===== src/rtl/cgra_config_loader.sv =====
// cgra_config_loader: serialises host config words LSB-first onto a PE config chain,
// with a config-reset pulse before loading and done once CHAIN_LEN bits are shifted.
module cgra_config_loader #(
    parameter int WORD_W    = 32,
    parameter int CHAIN_LEN = 64,
    parameter int RST_CYC   = 2,
    parameter int CNT_W     = 16
) (
    input  logic              clk,
    input  logic              reset,
    input  logic              start,
    input  logic              abort,
    input  logic [WORD_W-1:0] word_in,
    input  logic              word_valid,
    output logic              word_ready,
    output logic              cfg_reset,
    output logic              cfg_data,
    output logic              cfg_shift,
    output logic              busy,
    output logic              done,
    output logic [CNT_W-1:0]  bit_count
);
    localparam int WW = WORD_W > 1 ? $clog2(WORD_W) : 1;
    localparam int RW = RST_CYC > 1 ? $clog2(RST_CYC) : 1;
    localparam logic [CNT_W-1:0] LAST  = CNT_W'(CHAIN_LEN - 1);
    localparam logic [WW-1:0]    WLAST = WW'(WORD_W - 1);
    localparam logic [RW-1:0]    RLOAD = RW'(RST_CYC - 1);

    typedef enum logic [2:0] {IDLE, RESET, FETCH, SHIFT, DONE} state_t;

    state_t            state;
    logic [WORD_W-1:0] sreg;
    logic [WW-1:0]     wcnt;
    logic [RW-1:0]     rcnt;

    // abort is the one input allowed through to an output, so a word offered
    // alongside it is never seen as accepted by the host
    assign word_ready = (state == FETCH) && !abort;
    assign cfg_reset  = state == RESET;
    assign cfg_shift  = state == SHIFT;
    assign cfg_data   = (state == SHIFT) && sreg[0];
    assign busy       = (state == RESET) || (state == FETCH) || (state == SHIFT);
    assign done       = state == DONE;

    always_ff @(posedge clk or posedge reset) begin
        if (reset) begin
            state     <= IDLE;
            sreg      <= '0;
            wcnt      <= '0;
            rcnt      <= '0;
            bit_count <= '0;
        end else if (abort) begin
            state     <= IDLE;
            bit_count <= '0;
        end else begin
            case (state)
                IDLE, DONE: if (start) begin
                    state     <= RESET;
                    bit_count <= '0;
                    rcnt      <= RLOAD;
                end
                RESET: begin
                    state <= rcnt == '0 ? FETCH : RESET;
                    rcnt  <= rcnt - 1'b1;
                end
                FETCH: if (word_valid) begin
                    state <= SHIFT;
                    sreg  <= word_in;
                    wcnt  <= '0;
                end
                SHIFT: begin
                    sreg      <= sreg >> 1;
                    bit_count <= bit_count + 1'b1;
                    wcnt      <= wcnt + 1'b1;
                    state     <= bit_count == LAST ? DONE : wcnt == WLAST ? FETCH : SHIFT;
                end
                default: state <= IDLE;
            endcase
        end
    end
endmodule


===== config.mk =====
export PLATFORM = ihp-sg13g2
export DESIGN_NAME = cgra_config_loader
export DESIGN_NICKNAME = d
export VERILOG_FILES = /design/src/rtl/cgra_config_loader.sv
export SDC_FILE = /design/constraint.sdc
export NUM_CORES = 1
export LEC_CHECK = 0
export BUFFER_PORTS_ARGS = -buffer_cell sg13g2_buf_2
export CAP_MARGIN = 20
export CORE_MARGIN = 24
export CORE_UTILIZATION = 25
export DETAILED_ROUTE_END_ITERATION = 8
export PLACE_DENSITY = 0.51
export RECOVER_POWER = 25
export SKIP_CTS_REPAIR_TIMING = 1
export SYNTH_ARGS = -nofsm -noshare
export SYNTH_HDL_FRONTEND = slang
export SYNTH_SLANG_ARGS = --single-unit

===== constraint.sdc =====
create_clock -name clk -period 1.6 [get_ports clk]
set_input_delay 0.32 -clock clk [delete_from_list [all_inputs] [get_ports clk]]
set_output_delay 0.32 -clock clk [all_outputs]
set_load 0.02 [all_outputs]

### After elaboration in Yosys (flattened, before gate mapping)

Cells that the tools add are included.

| word-level totals | value |
|---|---|
| bits in registers | 57 |

| cells by class | value |
|---|---|
| add/subtract/negate cells | 3 |
| eq/ne operators | 10 |
| mux-type cells | 16 |
| bitwise gates (word level) | 1 |
| reduce and logical (&&, ||, !) cells | 14 |

Operators by type and width:

| operator | number |
|---|---|
| $pmux W32 S2 | 1 |
| $mux W16 | 2 |
| $mux W32 | 1 |
| $pmux W16 S2 | 1 |
| $add A16 B1 Y16 const B | 1 |
| $eq A16 B6 Y1 const B | 1 |
| $mux W3 | 4 |
| $pmux W3 S4 | 1 |
| $pmux W5 S2 | 1 |
| $eq A3 B2 Y1 const B | 2 |
| $ne A3 B3 Y1 const B | 2 |
| $reduce_and A3 Y1 | 2 |
| $add A5 B1 Y5 const B | 1 |
| $eq A5 B5 Y1 const B | 1 |
| $mux W5 | 1 |
| $ne A2 B2 Y1 const B | 2 |
| $reduce_and A2 Y1 | 2 |
| $reduce_bool A2 Y1 | 2 |
| $eq A3 B1 Y1 const B | 1 |
| $eq A3 B3 Y1 const B | 1 |
| $logic_not A3 Y1 | 1 |
| $reduce_bool A3 Y1 | 1 |
| $logic_and A1 B1 Y1 | 2 |
| $logic_or A1 B1 Y1 | 2 |
| 7 further kinds | 8 |

### Longest topological paths before layout

Gate-level depths: netlist of run 1.

| logic depth | value |
|---|---|
| word-level depth | 5 |
| depth in mapped cells | 8 |
| gate-level depth less buffers | 4 |

### Worst setup path after synthesis of run 1

OpenSTA, ideal clock, no wires.

| path | value |
|---|---|
| path type | reg-to-output |
| from | reg state[2] |
| to | out cfg_data |
| arrival | 0.869 ns |
| data required time | 1.280 ns |
| slack | 0.411 ns |
| stages on the path, launching flop included | 7 |
| path through | dfrbpq_1 -> buf_16 -> nand3b_1 -> buf_1 -> buf_4 -> inv_1 -> and2_1 |

| on the way | value |
|---|---|
| longest elaborated chain between the ends | 2 |

Ends and longest elaborated chain:

| item | RTL line | text |
|---|---|---|
| start, declared | 31 | `state_t state;` |
| start signal, assigned | 63 | `state <= rcnt == '0 ? FETCH : RESET;` |
| start signal, assigned | 75 | `state <= bit_count == LAST ? DONE : wcnt == WLAST ? FETCH : SHIFT;` |
| $eq A3 B2 Y1 | -- |  |
| via cfg_shift | 18 | `output logic cfg_shift,` |
| $logic_and A1 B1 Y1 | 41 | `assign cfg_data = (state == SHIFT) && sreg[0];` |
| end, declared | 17 | `output logic cfg_data,` |

The timed path passes the listed nets, and every way through them passes these cells.

### Worst setup path in the final report of run 1

| path | value |
|---|---|
| from | reg state[0] |
| to | out cfg_data |

| on the way | value |
|---|---|
| longest elaborated chain between the ends | 2 |

Ends and longest elaborated chain:

| item | RTL line |
|---|---|
| $eq A3 B2 Y1 | 41 |
| $logic_and A1 B1 Y1 | 41 |

No other way between the ends.

==> impl_metrics.prom, run 1 <==
# TYPE chip_impl_metric gauge
chip_impl_info{name="most_used_flip_flop_cell_after_synthesis",value="dfrbpq_1"} 1
chip_impl_info{name="cts_root_buffer",value="buf_8"} 1
chip_impl_metric{name="maxCapViolCount",unit=""} 0
chip_impl_metric{name="power.density",unit="nW/um^2"} 759.0
chip_impl_metric{name="synth-seq-area-share",unit="%"} 48.86
chip_impl_metric{name="netSwitchingPower",unit="uW"} 910.8
chip_impl_metric{name="fraction_of_final_layout_cells_with_drive_strength_greater_than_1",unit="%"} 26.77
chip_impl_info{name="rsz0062_at_grt",value="false"} 1
chip_impl_info{name="tritoncts",value="done"} 1
chip_impl_metric{name="p_seq_share",unit="%"} 50.7
chip_impl_metric{name="rows",unit=""} 39
chip_impl_metric{name="detailroute.wirelength.metal3",unit="um"} 5614
chip_impl_metric{name="die-height",unit="um"} 199.2
chip_impl_metric{name="grt_pass1_wl",unit="um"} 17470
chip_impl_metric{name="ant_nets",unit=""} 0
chip_impl_metric{name="critical_path_arrival",unit="ns"} 1.03
chip_impl_metric{name="clkSinkCount",unit=""} 57
chip_impl_metric{name="drt_first_iter_violations",unit=""} 92
chip_impl_metric{name="synth_cells",unit=""} 284
chip_impl_metric{name="required",unit="ns"} 1.28
chip_impl_metric{name="io_pins",unit=""} 59
chip_impl_metric{name="drtPass1Iterations",unit=""} 4
chip_impl_metric{name="detailroute.via_count",unit=""} 2381
chip_impl_metric{name="tritoncts.num_buffers",unit=""} 17
chip_impl_metric{name="finalSetupViolations",unit=""} 0
chip_impl_info{name="violations",value="max-fanout violations"} 1
chip_impl_info{name="setup_crit_end_kind",value="primary output"} 1
chip_impl_metric{name="grt_total_usage",unit="%"} 3.970
chip_impl_info{name="path_class",value="reg -> out"} 1
chip_impl_metric{name="finalWirelength",unit="um"} 11200
chip_impl_metric{name="place.gp.congestion",unit=""} 0.5265
chip_impl_metric{name="clk_path_buf_depth",unit=""} 2
chip_impl_metric{name="design.die.area",unit="sq um"} 39680
chip_impl_metric{name="drv_slew",unit=""} 0
chip_impl_metric{name="power.clock.fraction",unit="%"} 39.2
chip_impl_metric{name="design.core.area",unit="sq um"} 22290
chip_impl_metric{name="avgRoutedWirePerCell",unit="um"} 29.39
chip_impl_metric{name="setup-tns-final",unit="ns"} 0
chip_impl_metric{name="wire_length_on_metal4",unit="um"} 110
chip_impl_metric{name="peakVddDrop",unit="V"} 0.004421
chip_impl_metric{name="number_of_diodes_added_for_antenna_fixing",unit=""} 0
chip_impl_info{name="outcome",value="finished with violations"} 1
chip_impl_metric{name="place.port_buffers",unit=""} 58
chip_impl_metric{name="r2r_setup_slk",unit="ns"} 0.30
chip_impl_metric{name="mappedNetlistArea",unit="sq um"} 5715
chip_impl_metric{name="syn_avg_cell_area",unit="sq um"} 20.12
chip_impl_metric{name="pins_over_their_fanout_limit",unit=""} 1
chip_impl_metric{name="worst_path_clk_slew",unit="ns"} 0.03
chip_impl_metric{name="p_sw_share",unit="%"} 17.30
chip_impl_metric{name="synth-warning-count",unit=""} 1
chip_impl_info{name="timing.critical_path.from_type",value="flip-flop"} 1
chip_impl_metric{name="floorplan.initialDensity",unit="%"} 25.64
chip_impl_metric{name="tapCellCount",unit=""} 0
chip_impl_metric{name="timing.critical_path.fanout_max",unit=""} 7
chip_impl_metric{name="grt_pass1_vias",unit=""} 2649
chip_impl_metric{name="relative_area_change_from_synthesis_to_final_layout",unit="%"} 21.37
chip_impl_metric{name="period_minus_slack",unit="ns"} 1.349
chip_impl_metric{name="htree_num_levels",unit=""} 4
chip_impl_metric{name="power.combinational.fraction",unit="%"} 10.1
chip_impl_metric{name="clock_latency",unit="ns"} 0.29
chip_impl_metric{name="power_report.internal_total",unit="uW"} 4353
chip_impl_metric{name="fin_worst_skew",unit="ns"} 0.006481
chip_impl_metric{name="syn_nets",unit=""} 321
chip_impl_metric{name="post_layout_nets",unit=""} 413
chip_impl_metric{name="grt_max_degree",unit=""} 17
chip_impl_metric{name="floorplan.die.width",unit="um"} 199.2
chip_impl_metric{name="drcViolationCount",unit=""} 0
chip_impl_metric{name="globalRouteOverflowTotal",unit=""} 0
chip_impl_metric{name="number_of_antenna_violations_at_the_first_check_in_global_routing",unit=""} 0
chip_impl_metric{name="slew_headroom",unit="%"} 88.49
chip_impl_info{name="hold_class",value="in -> reg"} 1
chip_impl_metric{name="via_per_inst",unit=""} 6.249
chip_impl_metric{name="fmax",unit="MHz"} 741.4
chip_impl_metric{name="hold_viol",unit=""} 0
chip_impl_metric{name="tightest_slew",unit="ns"} 0.2885
chip_impl_metric{name="hpwl",unit="um"} 8664
chip_impl_metric{name="ys_types",unit=""} 35
chip_impl_metric{name="leakage",unit="uW"} 1.005
chip_impl_metric{name="yosys_register_bits",unit=""} 57
chip_impl_metric{name="post-route-util",unit="%"} 31.12
chip_impl_metric{name="drt-metal2-wl",unit="um"} 5472
chip_impl_metric{name="final_min_period_over_clock_period",unit="%"} 84.30
## power by group through the flow
| stage | Clock [uW] | Sequential (uW) | Combinational [uW] |
|---|---|---|---|
| after floorplan | 0 | 2640 | 445 |
| after global placement | 0 | 2680 | 532 |
| after detailed placement | 0 | 2690 | 533 |
| after CTS | 2100 | 2670 | 544 |
| after global routing | 2150 | 2700 | 588 |
| final | 2060 | 2670 | 531 |
## per-stage QoR
step / area [sq um] / hold slack, ns / total power, uW / setup WS (ns) / std cells
CTS: 6956 / 0.1868 / 5313 / 0.1859 / 381
global route: 6936 / 0.1837 / 5442 / 0.1161 / 381
detailed placement: 6169 / 0.2966 / 3221 / 0.2426 / 357
floorplan: 5715 / 0.2714 / 3087 / 0.07293 / 284
finish: 6936 / 0.2059 / 5265 / 0.2512 / 381
global placement: 6169 / 0.2939 / 3210 / 0.2743 / 357
## routing by layer
layer	up-vias	share of wire, %	global-route usage (%)
Metal4	0	0.98	0
Metal5	-	0	0
Metal1	1266	-	-
Metal2	1092	49	8.912
Metal3	23	50	7.120
## area by class of cell
cell class                 count  area [sq um]
clock inverter                 7         38.10
inverter                      11         59.88
fill                        1461         15350
multi-input combinational    196          2515
sequential                    57          2792
clock buffer                  17         749.3
timing repair buffer          93         782.0
## critical path: stages (launching register included)
cell and delay [ns]:
dfrbpq_1 0.25, nand3b_1 0.14, inv_1 0.13, and2_1 0.12
buf_2 0.10
## synth_stat cells (all sizes together) (6+ instances only)
master | n | area [sq um]
nor2 | 10 | 76.20
a21oi | 13 | 117.9
buf | 20 | 348.4
inv | 11 | 59.88
nor3 | 10 | 97.98
or3 | 7 | 90.72
o21ai | 27 | 244.9
dfrbpq | 57 | 2792
nor4 | 6 | 65.32
mux2 | 62 | 1163
nand3 | 7 | 63.50
nand2 | 10 | 72.58
a21o | 9 | 114.3
nand4 | 8 | 87.09
## cell usage in the layout (no fill, tap or decap), types with 10 or more instances in the layout
cell      synthesis  final
mux2_1           41     41
dfrbpq_1         57     57
buf_16            1     16
buf_1             6     34
buf_2             2     59
nand2_1          10     10
inv_1            11     18
a21oi_1          13     13
mux2_2           21     21
o21ai_1          27     27
## path summary, 6_finish.rpt
kind	start	end	depth (start not counted)
worst max-delay path	state[0]$_DFFE_PP0P_	cfg_data	4
worst min-delay path	word_in[31]	sreg[31]$_DFFE_PP0P_	3
worst max register to register	state[1]$_DFFE_PP0P_	bit_count[14]$_DFFE_PP0P_	7
worst min register to register	wcnt[4]$_DFFE_PP0P_	wcnt[4]$_DFFE_PP0P_	1
max in group asynchronous	reset	sreg[3]$_DFFE_PP0P_	4
min in group asynchronous	reset	bit_count[4]$_DFFE_PP0P_	2
## logic make-up (layout without fill, tap and decap cells)
logic type             Yosys count  after routing  share of synthesized area [%]
AND/OR/NAND/NOR                 80             80                          14.16
flip-flops                      57             57                          48.86
multiplexers                    62             62                          20.35
AO/OA/AOI/OAI                   53             53                          9.237
XOR/XNOR                         1              1                         0.2540
buffers and inverters           31            128                          7.143
## registers in the layout, indices dropped and copies added (netlist names)
signal     count
bit_count     16
state          3
rcnt           1
wcnt           5
sreg          32
(Power assumes the default switching activity.)
==> run 2, diff against run 1 <==
--- a/config.mk
+++ b/config.mk
@@ -10,7 +10,7 @@
 export CORE_MARGIN = 24
 export CORE_UTILIZATION = 25
 export DETAILED_ROUTE_END_ITERATION = 8
-export PLACE_DENSITY = 0.51
+export PLACE_DENSITY = 0.5
 export RECOVER_POWER = 25
 export SKIP_CTS_REPAIR_TIMING = 1
 export SYNTH_ARGS = -nofsm -noshare
==> constraint.sdc (replaced) <==
create_clock -name clk -period 1.3 [get_ports clk]
set_input_delay 0.26 -clock clk [delete_from_list [all_inputs] [get_ports clk]]
set_output_delay 0.26 -clock clk [all_outputs]
set_load 0.02 [all_outputs]
==> run 2 against run 1 <==
Effect of this change: core utilization up 1.0 points; global-route usage about the same; sequential share of layout area shrank 1.2 points; die area unchanged; worst hold slack worse by 0.051 ns; the flow still finishes with violations (max-fanout violations); clock skew increased by 0.0038 ns; worst setup slack worse by 0.20 ns; clock power increased by 24%; critical path type unchanged.
==> impl_metrics.prom, run 2 (synthesis gave the netlist of run 1 again) <==
# TYPE chip_impl_metric gauge
chip_impl_metric{name="slew_headroom",unit="%"} 90.27
chip_impl_metric{name="number_of_antenna_violations_at_the_first_check_in_global_routing",unit=""} 0
chip_impl_metric{name="peakVddDrop",unit="V"} 0.004333
chip_impl_metric{name="via_per_inst",unit=""} 6.133
chip_impl_metric{name="hpwl",unit="um"} 8780
chip_impl_info{name="worstHoldStart",value="word_in[31]"} 1
chip_impl_info{name="cts_root_buffer",value="buf_8"} 1
chip_impl_info{name="largest-register",value="sreg"} 1
chip_impl_metric{name="maxCapViolCount",unit=""} 0
chip_impl_metric{name="design.die.area",unit="sq um"} 39680
chip_impl_metric{name="power_report.internal_total",unit="uW"} 5389
chip_impl_metric{name="pins_over_their_fanout_limit",unit=""} 1
chip_impl_metric{name="detailroute.via_count",unit=""} 2453
chip_impl_metric{name="io_pins",unit=""} 59
chip_impl_metric{name="clk_path_buf_depth",unit=""} 2
chip_impl_metric{name="p_sw_share",unit="%"} 17.37
chip_impl_metric{name="grt_total_usage",unit="%"} 4.002
chip_impl_metric{name="required",unit="ns"} 1.04
chip_impl_metric{name="drcViolationCount",unit=""} 0
chip_impl_metric{name="worst-path-buf-inv",unit=""} 3
chip_impl_metric{name="ant_nets",unit=""} 0
chip_impl_metric{name="grt.metal2_usage",unit="%"} 9.396
chip_impl_metric{name="tightest_slew",unit="ns"} 0.2439
chip_impl_metric{name="worstRegToRegCells",unit=""} 7
chip_impl_info{name="tritoncts",value="done"} 1
chip_impl_metric{name="postPlaceCellArea",unit="sq um"} 6265
chip_impl_metric{name="power.combinational.fraction",unit="%"} 10.6
chip_impl_metric{name="p_seq_share",unit="%"} 50.3
chip_impl_info{name="largest_registers",value="sreg: 32 flops, bit_count: 16 flops, wcnt: 5 flops"} 1
chip_impl_info{name="path_class",value="reg -> out"} 1
chip_impl_metric{name="tapCellCount",unit=""} 0
chip_impl_metric{name="htree_num_levels",unit=""} 4
chip_impl_info{name="worst_r2r_startpoint",value="state[2]$_DFFE_PP0P_"} 1
chip_impl_metric{name="drt_first_iter_violations",unit=""} 94
chip_impl_info{name="outcome",value="finished with violations"} 1
chip_impl_metric{name="largest_reg_flops",unit=""} 32
chip_impl_metric{name="finalWirelength",unit="um"} 11380
chip_impl_metric{name="finalSetupViolations",unit=""} 0
chip_impl_info{name="final_cell_mix",value="61 x buf_2, 54 x dfrbpq_1, 46 x buf_1"} 1
chip_impl_metric{name="grt_pass1_vias",unit=""} 2631
chip_impl_metric{name="number_of_diodes_added_for_antenna_fixing",unit=""} 0
chip_impl_metric{name="period_minus_slack",unit="ns"} 1.244
chip_impl_metric{name="fin_worst_skew",unit="ns"} 0.01030
chip_impl_metric{name="grt_pass1_wl",unit="um"} 17440
chip_impl_metric{name="post-route-util",unit="%"} 32.14
chip_impl_metric{name="drv_slew",unit=""} 0
chip_impl_metric{name="final_min_period_over_clock_period",unit="%"} 95.68
chip_impl_info{name="setup_crit_end_kind",value="primary output"} 1
chip_impl_metric{name="gr-usage-metal3",unit="%"} 6.858
chip_impl_metric{name="tritoncts.num_buffers",unit=""} 17
chip_impl_metric{name="layout.filler_cells",unit=""} 1442
chip_impl_metric{name="hold_viol",unit=""} 0
chip_impl_metric{name="power.clock.fraction",unit="%"} 39.1
chip_impl_metric{name="power.density",unit="nW/um^2"} 910.6
chip_impl_info{name="layout.cells.most_common",value="buf_2"} 1
chip_impl_metric{name="die-height",unit="um"} 199.2
chip_impl_info{name="crit-reg2reg-capture",value="sreg[30]$_DFFE_PP0P_"} 1
chip_impl_metric{name="critical_path_arrival",unit="ns"} 0.98
chip_impl_info{name="path_cells",value="nand3b_1, buf_4, inv_2, and2_1, buf_8"} 1
chip_impl_info{name="hold_path_end",value="sreg[31]$_DFFE_PP0P_"} 1
chip_impl_metric{name="rows",unit=""} 39
chip_impl_metric{name="leakage",unit="uW"} 0.9972
chip_impl_metric{name="post_layout_nets",unit=""} 432
chip_impl_metric{name="grt_util_metal4",unit="%"} 0
chip_impl_metric{name="postLayoutCellArea",unit="sq um"} 7163
chip_impl_info{name="worst_path_max_delay_cell",value="dfrbpq_2"} 1
chip_impl_metric{name="floorplan.die.width",unit="um"} 199.2
chip_impl_info{name="critical_path.top_delay_family",value="buffers and inverters"} 1
chip_impl_metric{name="whs_path_depth",unit=""} 3
chip_impl_info{name="grt.busiest_layer",value="Metal2"} 1
chip_impl_info{name="hold_class",value="in -> reg"} 1
chip_impl_metric{name="globalRouteOverflowTotal",unit=""} 0
chip_impl_metric{name="holdWs",unit="ns"} 0.1545
chip_impl_metric{name="fraction_of_final_layout_cells_with_drive_strength_greater_than_1",unit="%"} 28.75
chip_impl_metric{name="design.core.area",unit="sq um"} 22290
chip_impl_metric{name="place.port_buffers",unit=""} 58
chip_impl_metric{name="grt_max_degree",unit=""} 17
chip_impl_metric{name="netSwitchingPower",unit="uW"} 1133
chip_impl_metric{name="drtPass1Iterations",unit=""} 4
chip_impl_metric{name="relative_area_change_from_synthesis_to_final_layout",unit="%"} 25.33
chip_impl_metric{name="fmax",unit="MHz"} 803.9
chip_impl_metric{name="avgRoutedWirePerCell",unit="um"} 28.45
chip_impl_metric{name="worst_path_clk_slew",unit="ns"} 0.03
chip_impl_metric{name="setup-tns-final",unit="ns"} 0
chip_impl_metric{name="place.gp.congestion",unit=""} 0.5224
chip_impl_metric{name="r2r_setup_slk",unit="ns"} 0.12
chip_impl_metric{name="crit_path_max_incr_delay",unit="ns"} 0.22
chip_impl_metric{name="clkSinkCount",unit=""} 57
chip_impl_info{name="violations",value="max-fanout violations"} 1
chip_impl_metric{name="floorplan.initialDensity",unit="%"} 25.64
chip_impl_metric{name="clock_latency",unit="ns"} 0.30
chip_impl_info{name="timing.critical_path.from_type",value="flip-flop"} 1
chip_impl_metric{name="timing.critical_path.fanout_max",unit=""} 6
run 2: through the flow:
step | instances | power (uW) | setup slack [ns]
after global placement | 367 | 3964 | 0.1408
after global routing | 400 | 6783 | -0.02372
final | 400 | 6523 | 0.05611
after detailed placement | 367 | 3977 | 0.1423
after CTS | 391 | 6566 | -0.1153
after floorplan | 284 | 3796 | 0.1515
run 2: worst register-to-register path: cells and delay by family (launching register included):
family	cells	stage delay, ns
buffers and inverters	4	0.43
and+or+nand+nor	2	0.24
muxes	1	0.20
DFF	1	0.19
run 2: routing by layer:
metal	wire length, um	share of wire (%)
Metal2	5765	51
Metal4	82	0.72
Metal3	5531	49
Metal5	0	0
run 2: area by class of cell:
type | instances | area [sq um] | area share, %
flip-flops and latches | 57 | 2798 | 39.06
multi-input cells | 196 | 2529 | 35.31
repair buffers | 112 | 987.0 | 13.78
clock buffers | 17 | 749.3 | 10.46
inverters | 11 | 61.69 | 0.8612
clock inverters | 7 | 38.10 | 0.5319
run 2: worst max path at each step:
stage	start	cells after the start	to
4_1_cts	state[1]$_DFFE_PP0P_	5	cfg_data
2_1_floorplan	state[2]$_DFFE_PP0P_	6	sreg[30]$_DFFE_PP0P_
5_1_grt	state[0]$_DFFE_PP0P_	5	cfg_data
3_5_place_dp	start	6	bit_count[12]$_DFFE_PP0P_
3_3_place_gp	start	6	bit_count[12]$_DFFE_PP0P_
6_report	state[0]$_DFFE_PP0P_	5	cfg_data
run 2: power by group through the flow:
| stage | combinational [uW] | sequential (uW) | clock, uW |
|---|---|---|---|
| after floorplan | 548 | 3250 | 0 |
| after global placement | 661 | 3300 | 0 |
| after detailed placement | 665 | 3310 | 0 |
| after CTS | 675 | 3290 | 2600 |
| after global routing | 769 | 3330 | 2680 |
| final | 691 | 3280 | 2550 |
==> run 3, diff against run 2 <==
==> constraint.sdc (replaced) <==
create_clock -name clk -period 1.2 [get_ports clk]
set_input_delay 0.24 -clock clk [delete_from_list [all_inputs] [get_ports clk]]
set_output_delay 0.24 -clock clk [all_outputs]
set_load 0.02 [all_outputs]
==> run 3 against run 2 <==
Effect of this change: the run still ends with max-fanout violations unresolved; core utilization grew 0.33 points; combinational power grew 10%; non-clock buffer count grew 2; via count grew 0.82%; global-route usage grew 0.074 points; total power grew 8.6%; critical endpoint unchanged; largest cell class unchanged.
==> impl_metrics.prom, run 3 (synthesis gave the netlist of run 1 again) <==
# TYPE chip_impl_metric gauge
chip_impl_metric{name="post-route-util",unit="%"} 32.46
chip_impl_metric{name="post_layout_nets",unit=""} 434
chip_impl_metric{name="grt_pass1_vias",unit=""} 2642
chip_impl_metric{name="hpwl",unit="um"} 8744
chip_impl_metric{name="peakVddDrop",unit="V"} 0.01276
chip_impl_info{name="critical_path.top_delay_family",value="buffers and inverters"} 1
chip_impl_metric{name="relative_area_change_from_synthesis_to_final_layout",unit="%"} 26.60
chip_impl_metric{name="grt_max_degree",unit=""} 17
chip_impl_metric{name="finalSetupViolations",unit=""} 0
chip_impl_metric{name="drcViolationCount",unit=""} 0
chip_impl_metric{name="rows",unit=""} 39
chip_impl_metric{name="design.core.area",unit="sq um"} 22290
chip_impl_metric{name="clkSinkCount",unit=""} 57
chip_impl_metric{name="layoutNonFillerInstCount",unit=""} 402
chip_impl_info{name="tritoncts",value="done"} 1
chip_impl_info{name="layout.cells.most_common",value="buf_2"} 1
chip_impl_metric{name="globalRouteOverflowTotal",unit=""} 0
chip_impl_info{name="timing.critical_path.from_type",value="flip-flop"} 1
chip_impl_metric{name="ant_nets",unit=""} 0
chip_impl_metric{name="drtPass1Iterations",unit=""} 4
chip_impl_metric{name="postPlaceCellArea",unit="sq um"} 6340
chip_impl_metric{name="detailroute.wirelength.metal3",unit="um"} 5696
chip_impl_metric{name="place.port_buffers",unit=""} 58
chip_impl_metric{name="die-height",unit="um"} 199.2
chip_impl_metric{name="tightest_slew",unit="ns"} 0.2638
chip_impl_info{name="largest-register",value="sreg"} 1
chip_impl_metric{name="drt-metal2-wl",unit="um"} 5660
chip_impl_metric{name="timing.critical_path.fanout_max",unit=""} 6
chip_impl_info{name="worst_path_max_delay_cell",value="dfrbpq_2"} 1
chip_impl_metric{name="seqCellArea",unit="sq um"} 2798
chip_impl_info{name="outcome",value="finished with violations"} 1
chip_impl_metric{name="design.die.area",unit="sq um"} 39680
chip_impl_metric{name="number_of_diodes_added_for_antenna_fixing",unit=""} 0
chip_impl_metric{name="layout.filler_cells",unit=""} 1437
chip_impl_metric{name="critical_path_arrival",unit="ns"} 0.94
chip_impl_info{name="path_cells",value="nand3b_1, buf_8, inv_8, and2_1, buf_8"} 1
chip_impl_metric{name="leakage",unit="uW"} 0.9974
chip_impl_metric{name="holdWs",unit="ns"} 0.1296
chip_impl_metric{name="wire_length_on_metal4",unit="um"} 138
chip_impl_metric{name="crit_path_max_incr_delay",unit="ns"} 0.21
chip_impl_metric{name="tapCellCount",unit=""} 0
chip_impl_metric{name="via_per_inst",unit=""} 6.152
chip_impl_metric{name="htree_num_levels",unit=""} 4
chip_impl_metric{name="io_pins",unit=""} 59
chip_impl_metric{name="grt_pass1_wl",unit="um"} 17770
chip_impl_metric{name="detailroute.via_count",unit=""} 2473
chip_impl_metric{name="fin_worst_skew",unit="ns"} 0.01452
chip_impl_metric{name="multi_input_logic_area",unit="sq um"} 2535
chip_impl_metric{name="drv_slew",unit=""} 0
chip_impl_info{name="setup_crit_end_kind",value="primary output"} 1
chip_impl_info{name="hold_class",value="in -> reg"} 1
chip_impl_metric{name="number_of_antenna_violations_at_the_first_check_in_global_routing",unit=""} 0
chip_impl_metric{name="avgRoutedWirePerCell",unit="um"} 28.59
chip_impl_info{name="violations",value="max-fanout violations"} 1
chip_impl_info{name="cts_root_buffer",value="buf_8"} 1
chip_impl_info{name="path_class",value="reg -> out"} 1
chip_impl_metric{name="period_minus_slack",unit="ns"} 1.184
chip_impl_metric{name="worst-path-buf-inv",unit=""} 3
chip_impl_metric{name="pins_over_their_fanout_limit",unit=""} 1
chip_impl_metric{name="final_min_period_over_clock_period",unit="%"} 98.63
chip_impl_metric{name="largest_reg_flops",unit=""} 32
chip_impl_metric{name="tritoncts.num_buffers",unit=""} 17
chip_impl_info{name="largest_registers",value="sreg: 32 flops, bit_count: 16 flops, wcnt: 5 flops"} 1
chip_impl_metric{name="fmax",unit="MHz"} 844.9
chip_impl_metric{name="hold_viol",unit=""} 0
chip_impl_metric{name="total_power",unit="uW"} 7082
chip_impl_metric{name="floorplan.die.width",unit="um"} 199.2
chip_impl_metric{name="required",unit="ns"} 0.96
chip_impl_info{name="critPathMostFrequentCell",value="buf_8"} 1
chip_impl_info{name="rsz0062_at_grt",value="true"} 1
chip_impl_metric{name="slew_headroom",unit="%"} 89.48
chip_impl_info{name="final_cell_mix",value="66 x buf_2, 54 x dfrbpq_1, 41 x mux2_1, 41 x buf_1, 27 x o21ai_1"} 1
chip_impl_metric{name="postLayoutCellArea",unit="sq um"} 7236
chip_impl_metric{name="maxCapViolCount",unit=""} 0
chip_impl_metric{name="clk_path_buf_depth",unit=""} 2
chip_impl_metric{name="floorplan.initialDensity",unit="%"} 25.64
chip_impl_metric{name="worst_path_clk_slew",unit="ns"} 0.03
chip_impl_metric{name="grt_total_usage",unit="%"} 4.076
chip_impl_metric{name="dp.cells",unit=""} 368
chip_impl_metric{name="power.density",unit="nW/um^2"} 978.7
chip_impl_metric{name="drt_first_iter_violations",unit=""} 115
chip_impl_metric{name="place.gp.congestion",unit=""} 0.5259
chip_impl_metric{name="finalWirelength",unit="um"} 11500
chip_impl_metric{name="fraction_of_final_layout_cells_with_drive_strength_greater_than_1",unit="%"} 30.85
chip_impl_metric{name="clock_latency",unit="ns"} 0.30
[run 3: cell types whose count changed in the layout (fill, tap and decap cells not counted)]
cell and change:
nor2_2 +1, and2_2 +1, inv_2 -1, buf_8 +2
inv_8 +1, buf_2 +5, nor2_1 -1, buf_1 -5
and2_1 -1
[run 3: final timing paths]
check / startpoint / end / slack (ns) / cells past startpoint
min in group asynchronous: reset / sreg[10]$_DFFE_PP0P_ / 0.36 / 2
hold reg to reg: wcnt[4]$_DFFE_PP0P_ / wcnt[4]$_DFFE_PP0P_ / 0.31 / 1
setup reg to reg: state[1]$_DFFE_PP0P_ / sreg[27]$_DFFE_PP0P_ / 0.04 / 7
setup / recovery: state[1]$_DFFE_PP0P_ / cfg_data / 0.02 / 5
hold / removal: abort / state[1]$_DFFE_PP0P_ / 0.13 / 2
max in group asynchronous: reset / sreg[25]$_DFFE_PP0P_ / 0.33 / 4
[run 3: where the power goes]
group | internal [uW] | switching (uW) | total, uW
Sequential | 3370 | 191 | 3560
Clock | 2010 | 756 | 2760
Combinational | 470 | 291 | 761
[run 3: layout make-up]
class | instances | share of cell area (%)
flip-flops and latches | 57 | 38.67
clock buffers | 17 | 10.36
multi-input cells | 196 | 35.03
repair buffers | 114 | 14.42
clock inverters | 7 | 0.5266
inverters | 11 | 1.003
[run 3: through the flow]
stage / setup TNS, ns / worst slack (ns)
floorplan: 0 / 0.05152
global placement: 0 / 0.08218
detailed placement: 0 / 0.08151
CTS: -0.4204 / -0.1836
global route: -0.1083 / -0.05119
finish: 0 / 0.01648
[run 3: metal layers]
| layer | track usage (%) | vias up | part of all wire [%] |
|---|---|---|---|
| Metal1 | - | 1310 | - |
| Metal2 | 9.351 | 1136 | 49 |
| Metal3 | 7.155 | 27 | 50 |
| Metal4 | 0 | 0 | 1.2 |
| Metal5 | 0 | - | 0 |
